[config.mk]
export PLATFORM = asap7
export DESIGN_NAME = alu_wide
export DESIGN_NICKNAME = d
export VERILOG_FILES = /design/src/rtl/alu_wide_pkg.sv /design/src/rtl/alu_wide_daa_nib.sv /design/src/rtl/alu_wide.sv
export SDC_FILE = /design/constraint.sdc
export NUM_CORES = 1
export LEC_CHECK = 0
export ABC_AREA = 1
export BUFFER_PORTS_ARGS = -buffer_cell BUFx3_ASAP7_75t_R
export CORE_UTILIZATION = 35
export CORNER = BC
export CTS_CLUSTER_DIAMETER = 5
export DETAILED_ROUTE_END_ITERATION = 8
export SETUP_SLACK_MARGIN = 30.0
export SLEW_MARGIN = 25
export SYNTH_ARGS = -nofsm -noshare
export SYNTH_HDL_FRONTEND = slang
export SYNTH_SLANG_ARGS = --single-unit
[constraint.sdc]
# times in ps, capacitances in fF
create_clock -name sysclk -period 280 [get_ports sysclk]
set_clock_uncertainty 15 [all_clocks]
set_input_delay 28 -clock sysclk [delete_from_list [all_inputs] [get_ports sysclk]]
set_output_delay 28 -clock sysclk [all_outputs]
set_load 1 [all_outputs]
[src/rtl/alu_wide_pkg.sv]
// Shared definitions for the wide accumulator ALU: op encodings, nibble width,
// FSM state encoding and the keyboard-process (KBP) nibble map.
package alu_wide_pkg;

  localparam int NIB = 4;

  localparam logic [3:0] OP_NOP = 4'd0;
  localparam logic [3:0] OP_LD  = 4'd1;
  localparam logic [3:0] OP_XCH = 4'd2;
  localparam logic [3:0] OP_ADD = 4'd3;
  localparam logic [3:0] OP_SUB = 4'd4;
  localparam logic [3:0] OP_IAC = 4'd5;
  localparam logic [3:0] OP_DAC = 4'd6;
  localparam logic [3:0] OP_CLB = 4'd7;
  localparam logic [3:0] OP_CMA = 4'd8;
  localparam logic [3:0] OP_CMC = 4'd9;
  localparam logic [3:0] OP_RAL = 4'd10;
  localparam logic [3:0] OP_RAR = 4'd11;
  localparam logic [3:0] OP_TCC = 4'd12;
  localparam logic [3:0] OP_DAA = 4'd13;
  localparam logic [3:0] OP_KBP = 4'd14;
  localparam logic [3:0] OP_DCL = 4'd15;

  typedef enum logic {
    ST_IDLE    = 1'b0,
    ST_DAA_RUN = 1'b1
  } state_t;

  // One-hot key code to key number; anything not one-hot (except 0) is an error code F.
  function automatic logic [NIB-1:0] kbp_map(input logic [NIB-1:0] n);
    logic [NIB-1:0] r;
    case (n)
      4'h0:    r = 4'h0;
      4'h1:    r = 4'h1;
      4'h2:    r = 4'h2;
      4'h4:    r = 4'h3;
      4'h8:    r = 4'h4;
      default: r = 4'hF;
    endcase
    return r;
  endfunction

endpackage

[src/rtl/alu_wide_daa_nib.sv]
// One nibble of decimal adjust: add incoming carry, then add 6 when the
// digit overflowed decimal range or the adjust is forced.
module alu_wide_daa_nib
  import alu_wide_pkg::*;
(
  input  logic [NIB-1:0] nib,
  input  logic           cin,
  input  logic           force6,
  output logic [NIB-1:0] nib_out,
  output logic           cout
);

  logic [NIB:0] s;
  logic [NIB:0] adj;

  always_comb begin
    s       = {1'b0, nib} + {{NIB{1'b0}}, cin};
    adj     = ((s > 5'd9) || force6) ? s + 5'd6 : s;
    nib_out = adj[NIB-1:0];
    cout    = adj[NIB];
  end

endmodule

[src/rtl/alu_wide.sv]
// Parametrised 4004-class accumulator/carry datapath with a multi-cycle
// nibble-serial decimal adjust and DCL-style one-hot CMRAM bank select.
module alu_wide
  import alu_wide_pkg::*;
#(
  parameter int WIDTH  = 4,
  parameter int NBANKS = 4
) (
  input  logic              sysclk,
  input  logic              poc_n,
  input  logic              op_valid,
  output logic              op_ready,
  input  logic [3:0]        op_code,
  input  logic [WIDTH-1:0]  op_data,
  output logic              res_valid,
  output logic [WIDTH-1:0]  acc,
  output logic              cy,
  output logic              acc_zero,
  output logic [WIDTH-1:0]  data_out,
  input  logic              com_n,
  output logic [NBANKS-1:0] cmram,
  output logic              cmrom
);

  localparam int NNIB   = WIDTH / NIB;
  localparam int BANK_W = (NBANKS > 1) ? $clog2(NBANKS) : 1;
  localparam int K_W    = (NNIB > 1) ? $clog2(NNIB) : 1;

  state_t             state_q, state_nxt;
  logic [WIDTH-1:0]   acc_q, acc_nxt;
  logic               cy_q, cy_nxt;
  logic [WIDTH-1:0]   dout_q, dout_nxt;
  logic [BANK_W-1:0]  bank_q, bank_nxt;
  logic [K_W-1:0]     k_q, k_nxt;
  logic               cin_q, cin_nxt;
  logic               rv_q, rv_nxt;

  int                 nib_idx;
  logic [NIB-1:0]     daa_nib_in;
  logic [NIB-1:0]     daa_nib_out;
  logic               daa_cin;
  logic               daa_force6;
  logic               daa_cout;
  logic               daa_last;
  logic [WIDTH-1:0]   daa_acc;
  logic [WIDTH:0]     wide;

  // Nibble 0 is handled on the accepting edge (carry-in 0, forced by cy);
  // later nibbles take the carry latched from the previous one.
  always_comb begin
    nib_idx    = (state_q == ST_IDLE) ? 0 : int'(k_q);
    daa_nib_in = acc_q[nib_idx*NIB +: NIB];
    daa_cin    = (state_q == ST_IDLE) ? 1'b0 : cin_q;
    daa_force6 = (state_q == ST_IDLE) ? cy_q : 1'b0;
    daa_last   = (k_q == K_W'(NNIB - 1));
  end

  alu_wide_daa_nib u_daa_nib (
    .nib     (daa_nib_in),
    .cin     (daa_cin),
    .force6  (daa_force6),
    .nib_out (daa_nib_out),
    .cout    (daa_cout)
  );

  always_comb begin
    state_nxt = state_q;
    acc_nxt   = acc_q;
    cy_nxt    = cy_q;
    dout_nxt  = dout_q;
    bank_nxt  = bank_q;
    k_nxt     = k_q;
    cin_nxt   = cin_q;
    rv_nxt    = 1'b0;
    wide      = '0;
    daa_acc   = acc_q;
    daa_acc[nib_idx*NIB +: NIB] = daa_nib_out;

    if (state_q == ST_DAA_RUN) begin
      acc_nxt = daa_acc;
      if (daa_last) begin
        state_nxt = ST_IDLE;
        rv_nxt    = 1'b1;
        if (daa_cout) cy_nxt = 1'b1;
      end else begin
        k_nxt   = k_q + 1'b1;
        cin_nxt = daa_cout;
      end
    end else if (op_valid) begin
      rv_nxt = 1'b1;
      case (op_code)
        OP_NOP: ;
        OP_LD:  acc_nxt = op_data;
        OP_XCH: begin
          acc_nxt  = op_data;
          dout_nxt = acc_q;
        end
        OP_ADD: begin
          wide = {1'b0, acc_q} + {1'b0, op_data} + {{WIDTH{1'b0}}, cy_q};
          {cy_nxt, acc_nxt} = wide;
        end
        OP_SUB: begin
          wide = {1'b0, acc_q} + {1'b0, ~op_data} + {{WIDTH{1'b0}}, ~cy_q};
          {cy_nxt, acc_nxt} = wide;
        end
        OP_IAC: begin
          wide = {1'b0, acc_q} + {{WIDTH{1'b0}}, 1'b1};
          {cy_nxt, acc_nxt} = wide;
        end
        OP_DAC: begin
          acc_nxt = acc_q - {{(WIDTH-1){1'b0}}, 1'b1};
          cy_nxt  = (acc_q != '0);
        end
        OP_CLB: begin
          acc_nxt = '0;
          cy_nxt  = 1'b0;
        end
        OP_CMA: acc_nxt = ~acc_q;
        OP_CMC: cy_nxt = ~cy_q;
        OP_RAL: {cy_nxt, acc_nxt} = {acc_q, cy_q};
        OP_RAR: {acc_nxt, cy_nxt} = {cy_q, acc_q};
        OP_TCC: begin
          acc_nxt = {{(WIDTH-1){1'b0}}, cy_q};
          cy_nxt  = 1'b0;
        end
        OP_DAA: begin
          acc_nxt = daa_acc;
          if (NNIB == 1) begin
            if (daa_cout) cy_nxt = 1'b1;
          end else begin
            state_nxt = ST_DAA_RUN;
            rv_nxt    = 1'b0;
            k_nxt     = K_W'(1);
            cin_nxt   = daa_cout;
          end
        end
        OP_KBP: begin
          acc_nxt = '0;
          acc_nxt[NIB-1:0] = kbp_map(acc_q[NIB-1:0]);
        end
        OP_DCL: bank_nxt = acc_q[BANK_W-1:0];
        default: ;
      endcase
    end
  end

  always_ff @(posedge sysclk or negedge poc_n) begin
    if (!poc_n) begin
      state_q <= ST_IDLE;
      acc_q   <= '0;
      cy_q    <= 1'b0;
      dout_q  <= '0;
      bank_q  <= '0;
      k_q     <= '0;
      cin_q   <= 1'b0;
      rv_q    <= 1'b0;
    end else begin
      state_q <= state_nxt;
      acc_q   <= acc_nxt;
      cy_q    <= cy_nxt;
      dout_q  <= dout_nxt;
      bank_q  <= bank_nxt;
      k_q     <= k_nxt;
      cin_q   <= cin_nxt;
      rv_q    <= rv_nxt;
    end
  end

  // Bank codes beyond NBANKS-1 match no line, so all cmram stay low.
  always_comb begin
    cmram = '0;
    for (int i = 0; i < NBANKS; i++) begin
      cmram[i] = ~com_n && (int'(bank_q) == i);
    end
  end

  assign cmrom     = ~com_n & poc_n;
  assign op_ready  = (state_q == ST_IDLE);
  assign res_valid = rv_q;
  assign acc       = acc_q;
  assign cy        = cy_q;
  assign acc_zero  = (acc_q == '0);
  assign data_out  = dout_q;

endmodule

After elaboration in Yosys (flattened, before gate mapping)
Cells that the tools add are included.

Bits in registers: 15. Logic and storage cells: 89.

Magnitude comparators: 1. Shifts and indexed selects: 3. Add/subtract/negate cells: 10. Eq/ne operators: 23. Bitwise operators: 6. Reduce and logical (&&, ||, !) cells: 18. Mux-type cells: 20.

Operators by type and width (number): 4-bit case mux with 12 select lines (1); 4-bit equality test, second input constant (9); 3-bit negation with 33-bit output (1); 4-bit by 33-bit variable shift with 4-bit output, first input constant (1); 4-bit by 33-bit variable part select with 4-bit output (1); 4-bit by 3-bit equality test with 1-bit output, second input constant (5); 4-bit case mux with 5 select lines (1); 1-bit two-way mux (13); 13-bit nonzero test (1); 4-bit by 2-bit equality test with 1-bit output, second input constant (3); 4-bit by 4-bit adder with 5-bit output (2); 5-bit by 1-bit adder with 5-bit output (2); 10-bit nonzero test (1); 1-bit case mux with 9 select lines (1); 3-bit AND reduction (3); 4-bit by 1-bit equality test with 1-bit output, second input constant (2); 4-bit two-way mux (2); 4-bit NOT (2); 4-bit by 1-bit adder with 5-bit output (1); 4-bit by 1-bit adder with 5-bit output, second input constant (1); 5-bit by 3-bit adder with 5-bit output, second input constant (1); 5-bit by 4-bit > comparator with 1-bit output, second input constant (1); 5-bit two-way mux (1); 4-bit bitwise mux (1); other kinds (16) (24).

Depth between registers and ports, before layout
Gate-level depths: netlist of the first run.

Depth after elaboration: 11. Mapped depth: 12. Mapped depth without buffers: 11.

Modules after synthesis
Synthesis of the first run repeated with hierarchy kept, for this count alone.

Cell total of the unflattened synthesis: 250. Area, all modules: 28.416 um2.

Modules (own cells, without submodules): alu_wide (seq. area each 4.549 um2, area each 25.457 um2, cells each 220, times used 1); alu_wide_daa_nib (seq. area each 0.000 um2, area each 2.960 um2, cells each 30, times used 1).

Worst setup path after synthesis of the first run
OpenSTA, ideal clock, no wires.

Path kind: reg-to-reg. Start: register cy_q (netlist: cy). End: register acc_q[3] (netlist: acc[3]). Buffers on the path: 0. Required time: 249.9 ps. Library setup time: 15.1 ps. Data arrival time: 244.2 ps. Setup slack: 5.7 ps. Cell stages (with the launch flop): 12. Path through: DFFASRHQNx1 -> INVx1 -> FAx1 -> INVx1 -> MAJx2 -> MAJx2 -> FAx1 -> INVx1 -> AOI21x1 -> NAND3x1 -> NOR3x1 -> AOI21x1.

Longest elaborated chain between the ends: 8. Elaborated cells on any way between the ends: 11.

RTL lines: start: declaration (line alu_wide.sv:31) `logic cy_q, cy_nxt;`; start signal: assignment (line alu_wide.sv:160) `cy_q <= cy_nxt;`; 1-bit two-way mux (line alu_wide.sv:54) `daa_force6 = (state_q == ST_IDLE) ? cy_q : 1'b0;`; 1-bit logical OR (line alu_wide_daa_nib.sv:18) `adj = ((s > 5'd9) || force6) ? s + 5'd6 : s;`; 5-bit two-way mux (line alu_wide_daa_nib.sv:18); 4-bit by 33-bit variable part select with 4-bit output (line alu_wide.sv:77) `daa_acc[nib_idx*NIB +: NIB] = daa_nib_out;`; 4-bit bitwise mux (line alu_wide.sv:77); 4-bit case mux with 12 select lines (line alu_wide.sv:91) `case (op_code)`; 4-bit two-way mux (line alu_wide.sv:89) `end else if (op_valid) begin`; 4-bit two-way mux (*) (line alu_wide.sv:79) `if (state_q == ST_DAA_RUN) begin`; end signal: assignment (line alu_wide.sv:159) `acc_q <= acc_nxt;`; end: declaration (line alu_wide.sv:30) `logic [WIDTH-1:0] acc_q, acc_nxt;`.

Every way passes the cells marked *; elsewhere a longest branch is shown, timed or not. The select of a mux whose other input is x is not followed. A chain may end at the register's enable or synchronous reset.

Final worst setup path of the first run
Start: register acc_q[0] (netlist: acc[0]). End: register acc_q[2] (netlist: acc[2]).

Longest elaborated chain between the ends: 10. Elaborated cells on any way between the ends: 23.

RTL lines: 4-bit by 4-bit variable part select with 4-bit output (line alu_wide.sv:52) `daa_nib_in = acc_q[nib_idx*NIB +: NIB];`; 4-bit by 1-bit adder with 5-bit output (line alu_wide_daa_nib.sv:17) `s = {1'b0, nib} + {{NIB{1'b0}}, cin};`; 5-bit by 4-bit > comparator with 1-bit output (line alu_wide_daa_nib.sv:18); 1-bit logical OR (line alu_wide_daa_nib.sv:18); 5-bit two-way mux (line alu_wide_daa_nib.sv:18); 4-bit by 33-bit variable part select with 4-bit output (line alu_wide.sv:77); 4-bit bitwise mux (line alu_wide.sv:77); 4-bit case mux with 12 select lines (line alu_wide.sv:91); 4-bit two-way mux (line alu_wide.sv:89); 4-bit two-way mux (*) (line alu_wide.sv:79).

Marks and branches as above.

==> results of run 1 <==
placed cells by master, fill, tap and decap left out, drive strengths merged:
cell type,synthesis,layout
MAJ,3,3
OR5,1,1
NOR3,2,2
OAI21,10,10
BUF,9,44
AND4,2,2
AND2,13,13
TIEHI,1,13
AOI21,11,11
XOR2,4,4
NAND2,32,32
INV,36,36
AND3,13,13
AO22,1,1
DFFASRHQN,12,12
NOR2,35,35
AO21,18,18
AOI22,3,3
FA,5,5
NAND3,6,6
OR2,1,1
OR4,1,1
OA21,6,6
kinds of logic (layout without fill, tap and decap cells):
kind of cell	count (synthesis)	after routing	share of synthesized area (%)
buf+inv	45	80	11.7
compound gates	49	49	20.4
fa+ha+maj	8	8	5.55
flops	12	12	17.9
xor+xnor	4	4	2.52
other cells	1	13	0.172
simple gates	106	106	41.7
cell type report:
| class | instances | area [µm²] | share of cell area [%] |
|---|---|---|---|
| Multi-Input combinational cell | 167 | 17.9 | 58.7 |
| Sequential cell | 12 | 4.55 | 14.9 |
| Timing Repair Buffer | 41 | 3.53 | 11.6 |
| Inverter | 36 | 1.90 | 6.22 |
| Tap cell | 62 | 1.81 | 5.94 |
| Tie cell | 13 | 0.569 | 1.87 |
| Clock buffer | 3 | 0.219 | 0.718 |
registers in the layout, summed over array words and instances (netlist names):
signal / count
data_out: 4
bank_q: 2
acc: 4
cy: 1
res_valid: 1
metal layers:
layer / routed length [µm] / up-vias / GRT usage (%)
M1: - / 785 / -
M2: 213 / 1066 / 14.8
M3: 275 / 81 / 13.3
M4: 43 / 15 / 1.47
M5: 13 / 0 / 1.30
M6: 0 / 0 / 0
M7: 0 / - / 0
power groups by stage:
stage / Sequential (W) / Combinational [W] / Clock, W
2_1_floorplan: 0.0000949 / 0.000262 / 0
3_3_place_gp: 0.0000973 / 0.000321 / 0
3_5_place_dp: 0.0000977 / 0.000321 / 0
4_1_cts: 0.0000964 / 0.000325 / 0.0000353
5_1_grt: 0.0000975 / 0.000341 / 0.0000376
6_report: 0.0000962 / 0.000325 / 0.0000355
how the worst max path moves through the flow:
stage / depth (start not counted) / start / endpoint / slack (ps)
floorplan: 11 / cy / acc[3] / 18
global placement: 10 / acc[0] / acc[2] / 34
detailed placement: 11 / acc[0] / acc[3] / 30
CTS: 10 / acc[0] / acc[2] / 31
global route: 11 / cy / acc[3] / 29
finish: 10 / acc[0] / acc[2] / 35
tightest hold or removal path, stage by stage:
cell   delay [ps]
BUFx2          10
BUFx3          14
BUFx2          13
repair_timing:
item | 4_1_cts | 5_1_grt
setup buffers | 1 | 1
endpoints found under the setup margin | 2 | 3
pin swaps | 2 | 2
hold endpoints to repair | 14 | 0
hold buffers | 4 | 0
per-stage QoR:
| stage | cells | setup slack [ps] |
|---|---|---|
| global route | 334 | 29.0 |
| global placement | 325 | 33.8 |
| floorplan | 237 | 18.0 |
| CTS | 333 | 31.3 |
| detailed placement | 325 | 30.3 |
| finish | 334 | 34.7 |
==> impl_metrics.json, run 1 <==
{
  "place_area_um2": 29.8,
  "hp-class": "in -> reg",
  "vias": 1947,
  "hold_ws_ps": 6.80,
  "wl_per_cell_um": 1.63,
  "diodes": 0,
  "root_buffer": "BUFx2",
  "status": "complete, no violations",
  "grt_pass1_wl_um": 913,
  "cts_buffers": 3,
  "grt_overflow_total": 0,
  "grt_max_degree": 13,
  "cp_max_fo": 9,
  "seq_area_frac_synth_pct": 17.9,
  "seq_power_share_pct": 21.1,
  "synthToLayoutAreaGrowth_pct": 19.6,
  "cp.required_ps": 282,
  "n_fill_cell": 391,
  "row_count": 31,
  "start_util_pct": 35.9,
  "path_buf_inv": 3,
  "dieWidth_um": 10.5,
  "ir_drop_uv": 2850,
  "synth_top_area_share_pct": 17.9,
  "post-dp-hpwl_um": 452,
  "slowest_delay_ps": 51,
  "yosysMostFrequentCell": "NOR2x1",
  "switching_share_pct": 48.2,
  "holdPathStages": 3,
  "wirelength_um": 546,
  "finalCritPeriodShare_pct": 87.6,
  "synth_cells": 225,
  "path_class": "reg -> reg",
  "synthArstFlopShare_pct": 100,
  "path_cells": "INVx4, BUFx3, FAx1, FAx1, INVx1, AND2x2, OAI21x1, NAND3x1, NOR3x1, OAI21x1",
  "hold_path_end": "res_valid",
  "fmax_mhz": 4080,
  "finalSetupViolations": 0,
  "synth_largest_area_cell": "DFFASRHQNx1",
  "hold_violations": 0,
  "ys_top_cells_by_count": "NOR2x1 (31), INVx1 (24), NAND2x1 (24), AO21x1 (18)",
  "cp_top_family": "adder cells",
  "switching_power_w": 0.000220,
  "power_frac_comb_pct": 71.2,
  "powerDensity_nw_per_um2": 15000,
  "p_int_w": 0.000237,
  "ys_warn_count": 1,
  "power.total_w": 0.000457,
  "cts.path.max_buffers": 2,
  "viasPerCell": 5.83,
  "slowest_stage": "DFFASRHQNx1",
  "drive_above_1_share_pct": 35.3,
  "synth_area_leaders": "DFFASRHQNx1 (18%), NOR2x1 (11%), NAND2x1 (8.2%)",
  "rr_worst_depth": 10,
  "slew_violations": 0,
  "syn-cell-area_um2": 25.5,
  "reg2reg_slack_ps": 35,
  "clk_latency_ps": 30,
  "clk_pin_slew_worst_paths_ps": 16,
  "rr_endpoint": "acc[2]",
  "core-area_um2": 71.0,
  "nets": 291,
  "ys_ff_latch": 12,
  "synth_flop_cell": "DFFASRHQNx1",
  "drv_cap": 0,
  "die_y_um": 10.5,
  "worstMarginPinSlew_ps": 61.2,
  "rsz0062_at_grt": "true",
  "drc": 0,
  "cts_tree": "built",
  "synth_cell_types": 30,
  "cts_resized": 0,
  "grtUsageTotal_pct": 6.42,
  "cts_sinks": 12,
  "startpoint_type": "flop",
  "port_buffers": 27,
  "fin_area_um2": 30.5,
  "endpoint_kind": "flop",
  "cp.arrival_ps": 247,
  "drt_iter0_markers": 50,
  "drt.antenna.violating_nets": 0,
  "drtPass1Iterations": 2,
  "pwr-share-clk_pct": 7.8,
  "finalCriticalPeriod_ps": 245,
  "synth.avg_cell_area_um2": 0.113,
  "gp_congestion": 0.531,
  "die_area_um2": 111,
  "final.setup.tns_ps": 0,
  "slew_headroom_pct": 80.9,
  "first_global_vias": 1879,
  "r2r_start": "acc[0]",
  "leakage_nw": 18.1,
  "final_util_pct": 42.9,
  "min-delay-start": "op_valid",
  "htreeDepth": 1,
  "ios": 29
}
(Power assumes the default switching activity.)
==> inputs of run 2 (changes only) <==
--- a/config.mk
+++ b/config.mk
@@ -11,6 +11,7 @@
 export CORNER = BC
 export CTS_CLUSTER_DIAMETER = 5
 export DETAILED_ROUTE_END_ITERATION = 8
+export MAX_ROUTING_LAYER = M5
 export SETUP_SLACK_MARGIN = 30.0
 export SLEW_MARGIN = 25
 export SYNTH_ARGS = -nofsm -noshare
==> impl_metrics.json, run 2 (synthesis results as in run 1) <==
{
  "gp_congestion": 0.594,
  "port_buffers": 27,
  "endpoint_kind": "flop",
  "first_global_vias": 1940,
  "hp-class": "in -> reg",
  "drv_cap": 0,
  "nets": 290,
  "drt_iter0_markers": 41,
  "regArea_um2": 4.55,
  "grt_max_degree": 13,
  "wl_m3_um": 288,
  "path_class": "reg -> reg",
  "cts_tree": "built",
  "slowest_stage": "DFFASRHQNx1",
  "multi_input_area_um2": 17.9,
  "slowest_delay_ps": 51,
  "wl_m4_um": 33,
  "htreeDepth": 1,
  "start_util_pct": 35.9,
  "finalSetupViolations": 0,
  "drc": 0,
  "powerDensity_nw_per_um2": 15000,
  "status": "complete, no violations",
  "cp_top_family": "adder cells",
  "n_fill_cell": 403,
  "cts.path.max_buffers": 2,
  "cp_max_fo": 2,
  "row_count": 31,
  "dieWidth_um": 10.5,
  "path_buf_inv": 3,
  "hold_violations": 0,
  "rsz0062_at_grt": "true",
  "post-dp-hpwl_um": 459,
  "root_buffer": "BUFx2",
  "worstMarginPinSlew_ps": 58.6,
  "die_y_um": 10.5,
  "fin_area_um2": 30.4,
  "synthToLayoutAreaGrowth_pct": 19.5,
  "grt_pass1_wl_um": 933,
  "core-area_um2": 71.0,
  "cts_buffers": 3,
  "cp.required_ps": 281,
  "mostFrequentLayoutCell": "BUFx3",
  "diodes": 0,
  "cts_sinks": 12,
  "hold_ws_ps": 7.89,
  "cp.arrival_ps": 246,
  "drt.antenna.violating_nets": 0,
  "die_area_um2": 111,
  "clk_latency_ps": 30,
  "clk_pin_slew_worst_paths_ps": 15,
  "startpoint_type": "flop",
  "path_cells": "INVx4, FAx1, INVx1, MAJx2, MAJx2, FAx1, INVx1, AOI21x1, NAND3x1, NOR3x1, AOI21x1",
  "grtUsageTotal_pct": 8.50,
  "finalCriticalPeriod_ps": 245,
  "leakage_nw": 18.1,
  "slew_headroom_pct": 81.7,
  "wirelength_um": 563,
  "slew_violations": 0,
  "wl_per_cell_um": 1.69,
  "ir_drop_uv": 2310,
  "final.setup.tns_ps": 0,
  "layout_common_cells": "BUFx3 (35), NOR2x1 (31), NAND2x1 (24)",
  "ios": 29,
  "grt_overflow_total": 0,
  "drive_above_1_share_pct": 35.1,
  "finalCritPeriodShare_pct": 87.3,
  "drtPass1Iterations": 2,
  "place_area_um2": 29.8,
  "viasPerCell": 5.79,
  "fmax_mhz": 4090,
  "vias": 1927,
  "wl_m2_um": 227
}
-- run 2: final timing paths --
check | start | end | slack (ps) | cells past startpoint
setup / recovery | acc[0] | acc[3] | 35 | 11
hold / removal | op_valid | res_valid | 8 | 3
setup reg to reg | acc[0] | acc[3] | 35 | 11
hold reg to reg | data_out[2] | data_out[2] | 33 | 2
max in group asynchronous | poc_n | acc[0] | 231 | 3
min in group asynchronous | poc_n | acc[3] | 8 | 3
-- run 2: per-layer routing --
metal | vias up | part of all wire [%] | track usage [%]
M3 | 82 | 51 | 13.6
M5 | 0 | 2.5 | 1.61
M7 | - | 0 | -
M2 | 1047 | 40 | 15.3
M4 | 15 | 5.9 | 0.882
M1 | 783 | - | -
M6 | 0 | 0 | -
-- run 2: what timing repair did --
action                                  CTS  global route
cloned                                    0             0
resized for setup                         0             2
endpoints found under the hold margin    14             0
setup buffers                             1             0
hold buffers                              4             0
pin swaps                                 2             2
endpoints found under the setup margin    2             3
-- run 2: worst register-to-register path, delay by kind of cell, from the launching register on --
kind | cells | stage delay (ps)
AND/OR/NAND/NOR | 2 | 25
buffers and inverters | 3 | 31
flip-flops | 1 | 51
AO/OA/AOI/OAI | 2 | 20
adder cells (fa/ha/maj) | 4 | 90
-- run 2: stage by stage --
stage | utilization (%) | std cells | setup WS, ps | total power (W)
final | 42.9 | 333 | 35.5 | 0.000458
after global routing | 42.9 | 333 | 26.6 | 0.000477
after CTS | 42.8 | 333 | 29.1 | 0.000458
after detailed placement | 42.0 | 325 | 29.3 | 0.000420
after global placement | 42.0 | 325 | 33.7 | 0.000419
after floorplan | - | 237 | 18.0 | 0.000357
-- run 2: area by class of cell --
type / count / area share, %
Sequential cell: 12 / 14.9
Clock buffer: 3 / 0.719
Timing Repair Buffer: 40 / 11.5
Inverter: 36 / 6.23
Tie cell: 13 / 1.87
Tap cell: 62 / 5.94
Multi-Input combinational cell: 167 / 58.8
-- run 2: report_power, final --
group	switching, W	internal (W)	total [W]	leakage, nW
clock network	0.0000204	0.0000145	0.0000349	0.130
logic	0.000184	0.000142	0.000326	16.6
registers	0.0000162	0.0000800	0.0000962	1.39
total	0.000221	0.000237	0.000458	18.1
==> inputs of run 3 (changes only) <==
==> constraint.sdc (replaced) <==
# times in ps, capacitances in fF
create_clock -name sysclk -period 220 [get_ports sysclk]
set_clock_uncertainty 15 [all_clocks]
set_input_delay 22 -clock sysclk [delete_from_list [all_inputs] [get_ports sysclk]]
set_output_delay 22 -clock sysclk [all_outputs]
set_load 1 [all_outputs]
==> impl_metrics.json, run 3 (synthesis results as in run 1) <==
{
  "drt.antenna.violating_nets": 0,
  "die_area_um2": 111,
  "dieWidth_um": 10.5,
  "nets": 310,
  "grtUsageTotal_pct": 8.45,
  "cts.path.max_buffers": 2,
  "grt_pass1_wl_um": 931,
  "finalCritPeriodShare_pct": 110,
  "hold_violations": 0,
  "core-area_um2": 71.0,
  "slew_violations": 0,
  "reg2reg_slack_ps": -23,
  "synthToLayoutAreaGrowth_pct": 29.8,
  "finalSetupViolations": 4,
  "wirelength_um": 570,
  "diodes": 0,
  "power.total_w": 0.000687,
  "violations": "setup timing",
  "cp.required_ps": 223,
  "worstMarginPinSlew_ps": 59.2,
  "row_count": 31,
  "drv_cap": 0,
  "viasPerCell": 5.69,
  "mostFrequentLayoutCell": "BUFx3",
  "wl_m2_um": 226,
  "gp_congestion": 0.569,
  "drtPass1Iterations": 2,
  "clk_latency_ps": 31,
  "layout_common_cells": "BUFx3 (47), NOR2x1 (31), INVx1 (23), NAND2x1 (23), AO21x1 (18)",
  "post-dp-hpwl_um": 462,
  "grt_max_degree": 13,
  "first_global_vias": 1942,
  "cts_buffers": 3,
  "port_buffers": 27,
  "fmax_mhz": 4120,
  "cp.arrival_ps": 246,
  "holdPathStages": 3,
  "rr_worst_depth": 12,
  "endpoint_kind": "flop",
  "cts_sinks": 12,
  "drive_above_1_share_pct": 40.1,
  "drc": 0,
  "leakage_nw": 20.5,
  "finalCriticalPeriod_ps": 243,
  "min-delay-start": "op_valid",
  "wl_per_cell_um": 1.61,
  "wl_m3_um": 278,
  "hold_path_end": "res_valid",
  "slew_headroom_pct": 81.5,
  "rr_endpoint": "acc[3]",
  "die_y_um": 10.5,
  "hp-class": "in -> reg",
  "r2r_start": "acc[0]",
  "status": "finished with violations",
  "ir_drop_uv": 4260,
  "rsz0062_at_grt": "true",
  "root_buffer": "BUFx2",
  "path_class": "reg -> reg",
  "cp_max_fo": 2,
  "start_util_pct": 35.9,
  "htreeDepth": 1,
  "hold_ws_ps": 1.54,
  "startpoint_type": "flop",
  "ios": 29,
  "cts_tree": "built",
  "drt_iter0_markers": 24,
  "vias": 2016,
  "worst_slack_ps": -22.8,
  "final_util_pct": 46.6,
  "powerDensity_nw_per_um2": 20800,
  "clk_pin_slew_worst_paths_ps": 16,
  "dp_worst_setup_slack_ps": -27.1,
  "grt_overflow_total": 0,
  "final.setup.tns_ps": -75.2,
  "wl_m4_um": 55
}
## run 3: changes by cell type in the layout (fill, tap and decap cells not counted), sizes merged
cell / change
BUF: +21
## run 3: routing by layer
layer  vias up  GRT usage, %  part of all wire (%)
M1         824             -                     -
M2        1083          15.5                    40
M3          95          13.4                    49
M4          14          1.18                   9.6
M5           0          1.19                   1.8
M6           0             -                     0
M7           -             -                     0
## run 3: what timing repair did
action,CTS,global route
endpoints found under the setup margin,6,7
pin swaps,9,7
setup buffers,10,2
hold buffers,4,1
gates resized for setup,2,10
endpoints found under the hold margin,14,1
## run 3: metrics by stage
step | area [µm²] | cells
after floorplan | 26.1 | 237
after global placement | 30.6 | 333
after detailed placement | 30.6 | 333
after CTS | 32.4 | 351
after global routing | 33.1 | 354
final | 33.1 | 354
## run 3: worst max-delay path by stage
stage | to | depth (start not counted) | startpoint
finish | acc[3] | 12 | acc[0]
global route | acc[3] | 12 | acc[0]
CTS | acc[3] | 12 | acc[0]
detailed placement | acc[3] | 12 | acc[0]
global placement | acc[3] | 12 | acc[0]
floorplan | acc[3] | 11 | cy
## run 3: power by group
group	internal, W	switching [W]
clock network	0.0000386	0.0000280
logic	0.000244	0.000258
registers	0.000102	0.0000169
total	0.000384	0.000303
## run 3: worst max-delay path, stage by stage (launching register included)
cell and delay [ps]:
DFFASRHQNx1 40, BUFx3 18, INVx8 6, FAx1 20
INVx1 9, MAJx2 19, MAJx2 20, FAx1 28
INVx1 11, AOI21x1 9, NAND3x1 12, NOR3x1 12
AOI21x1 9
## run 3: cell type report
class                      count  area [µm²]
fill                         416        37.9
sequential                    12        4.55
inverter                      36        1.97
tie                           13       0.569
tap                           62        1.81
timing repair buffer          60        5.76
clock buffer                   4       0.394
multi-input combinational    167        18.0
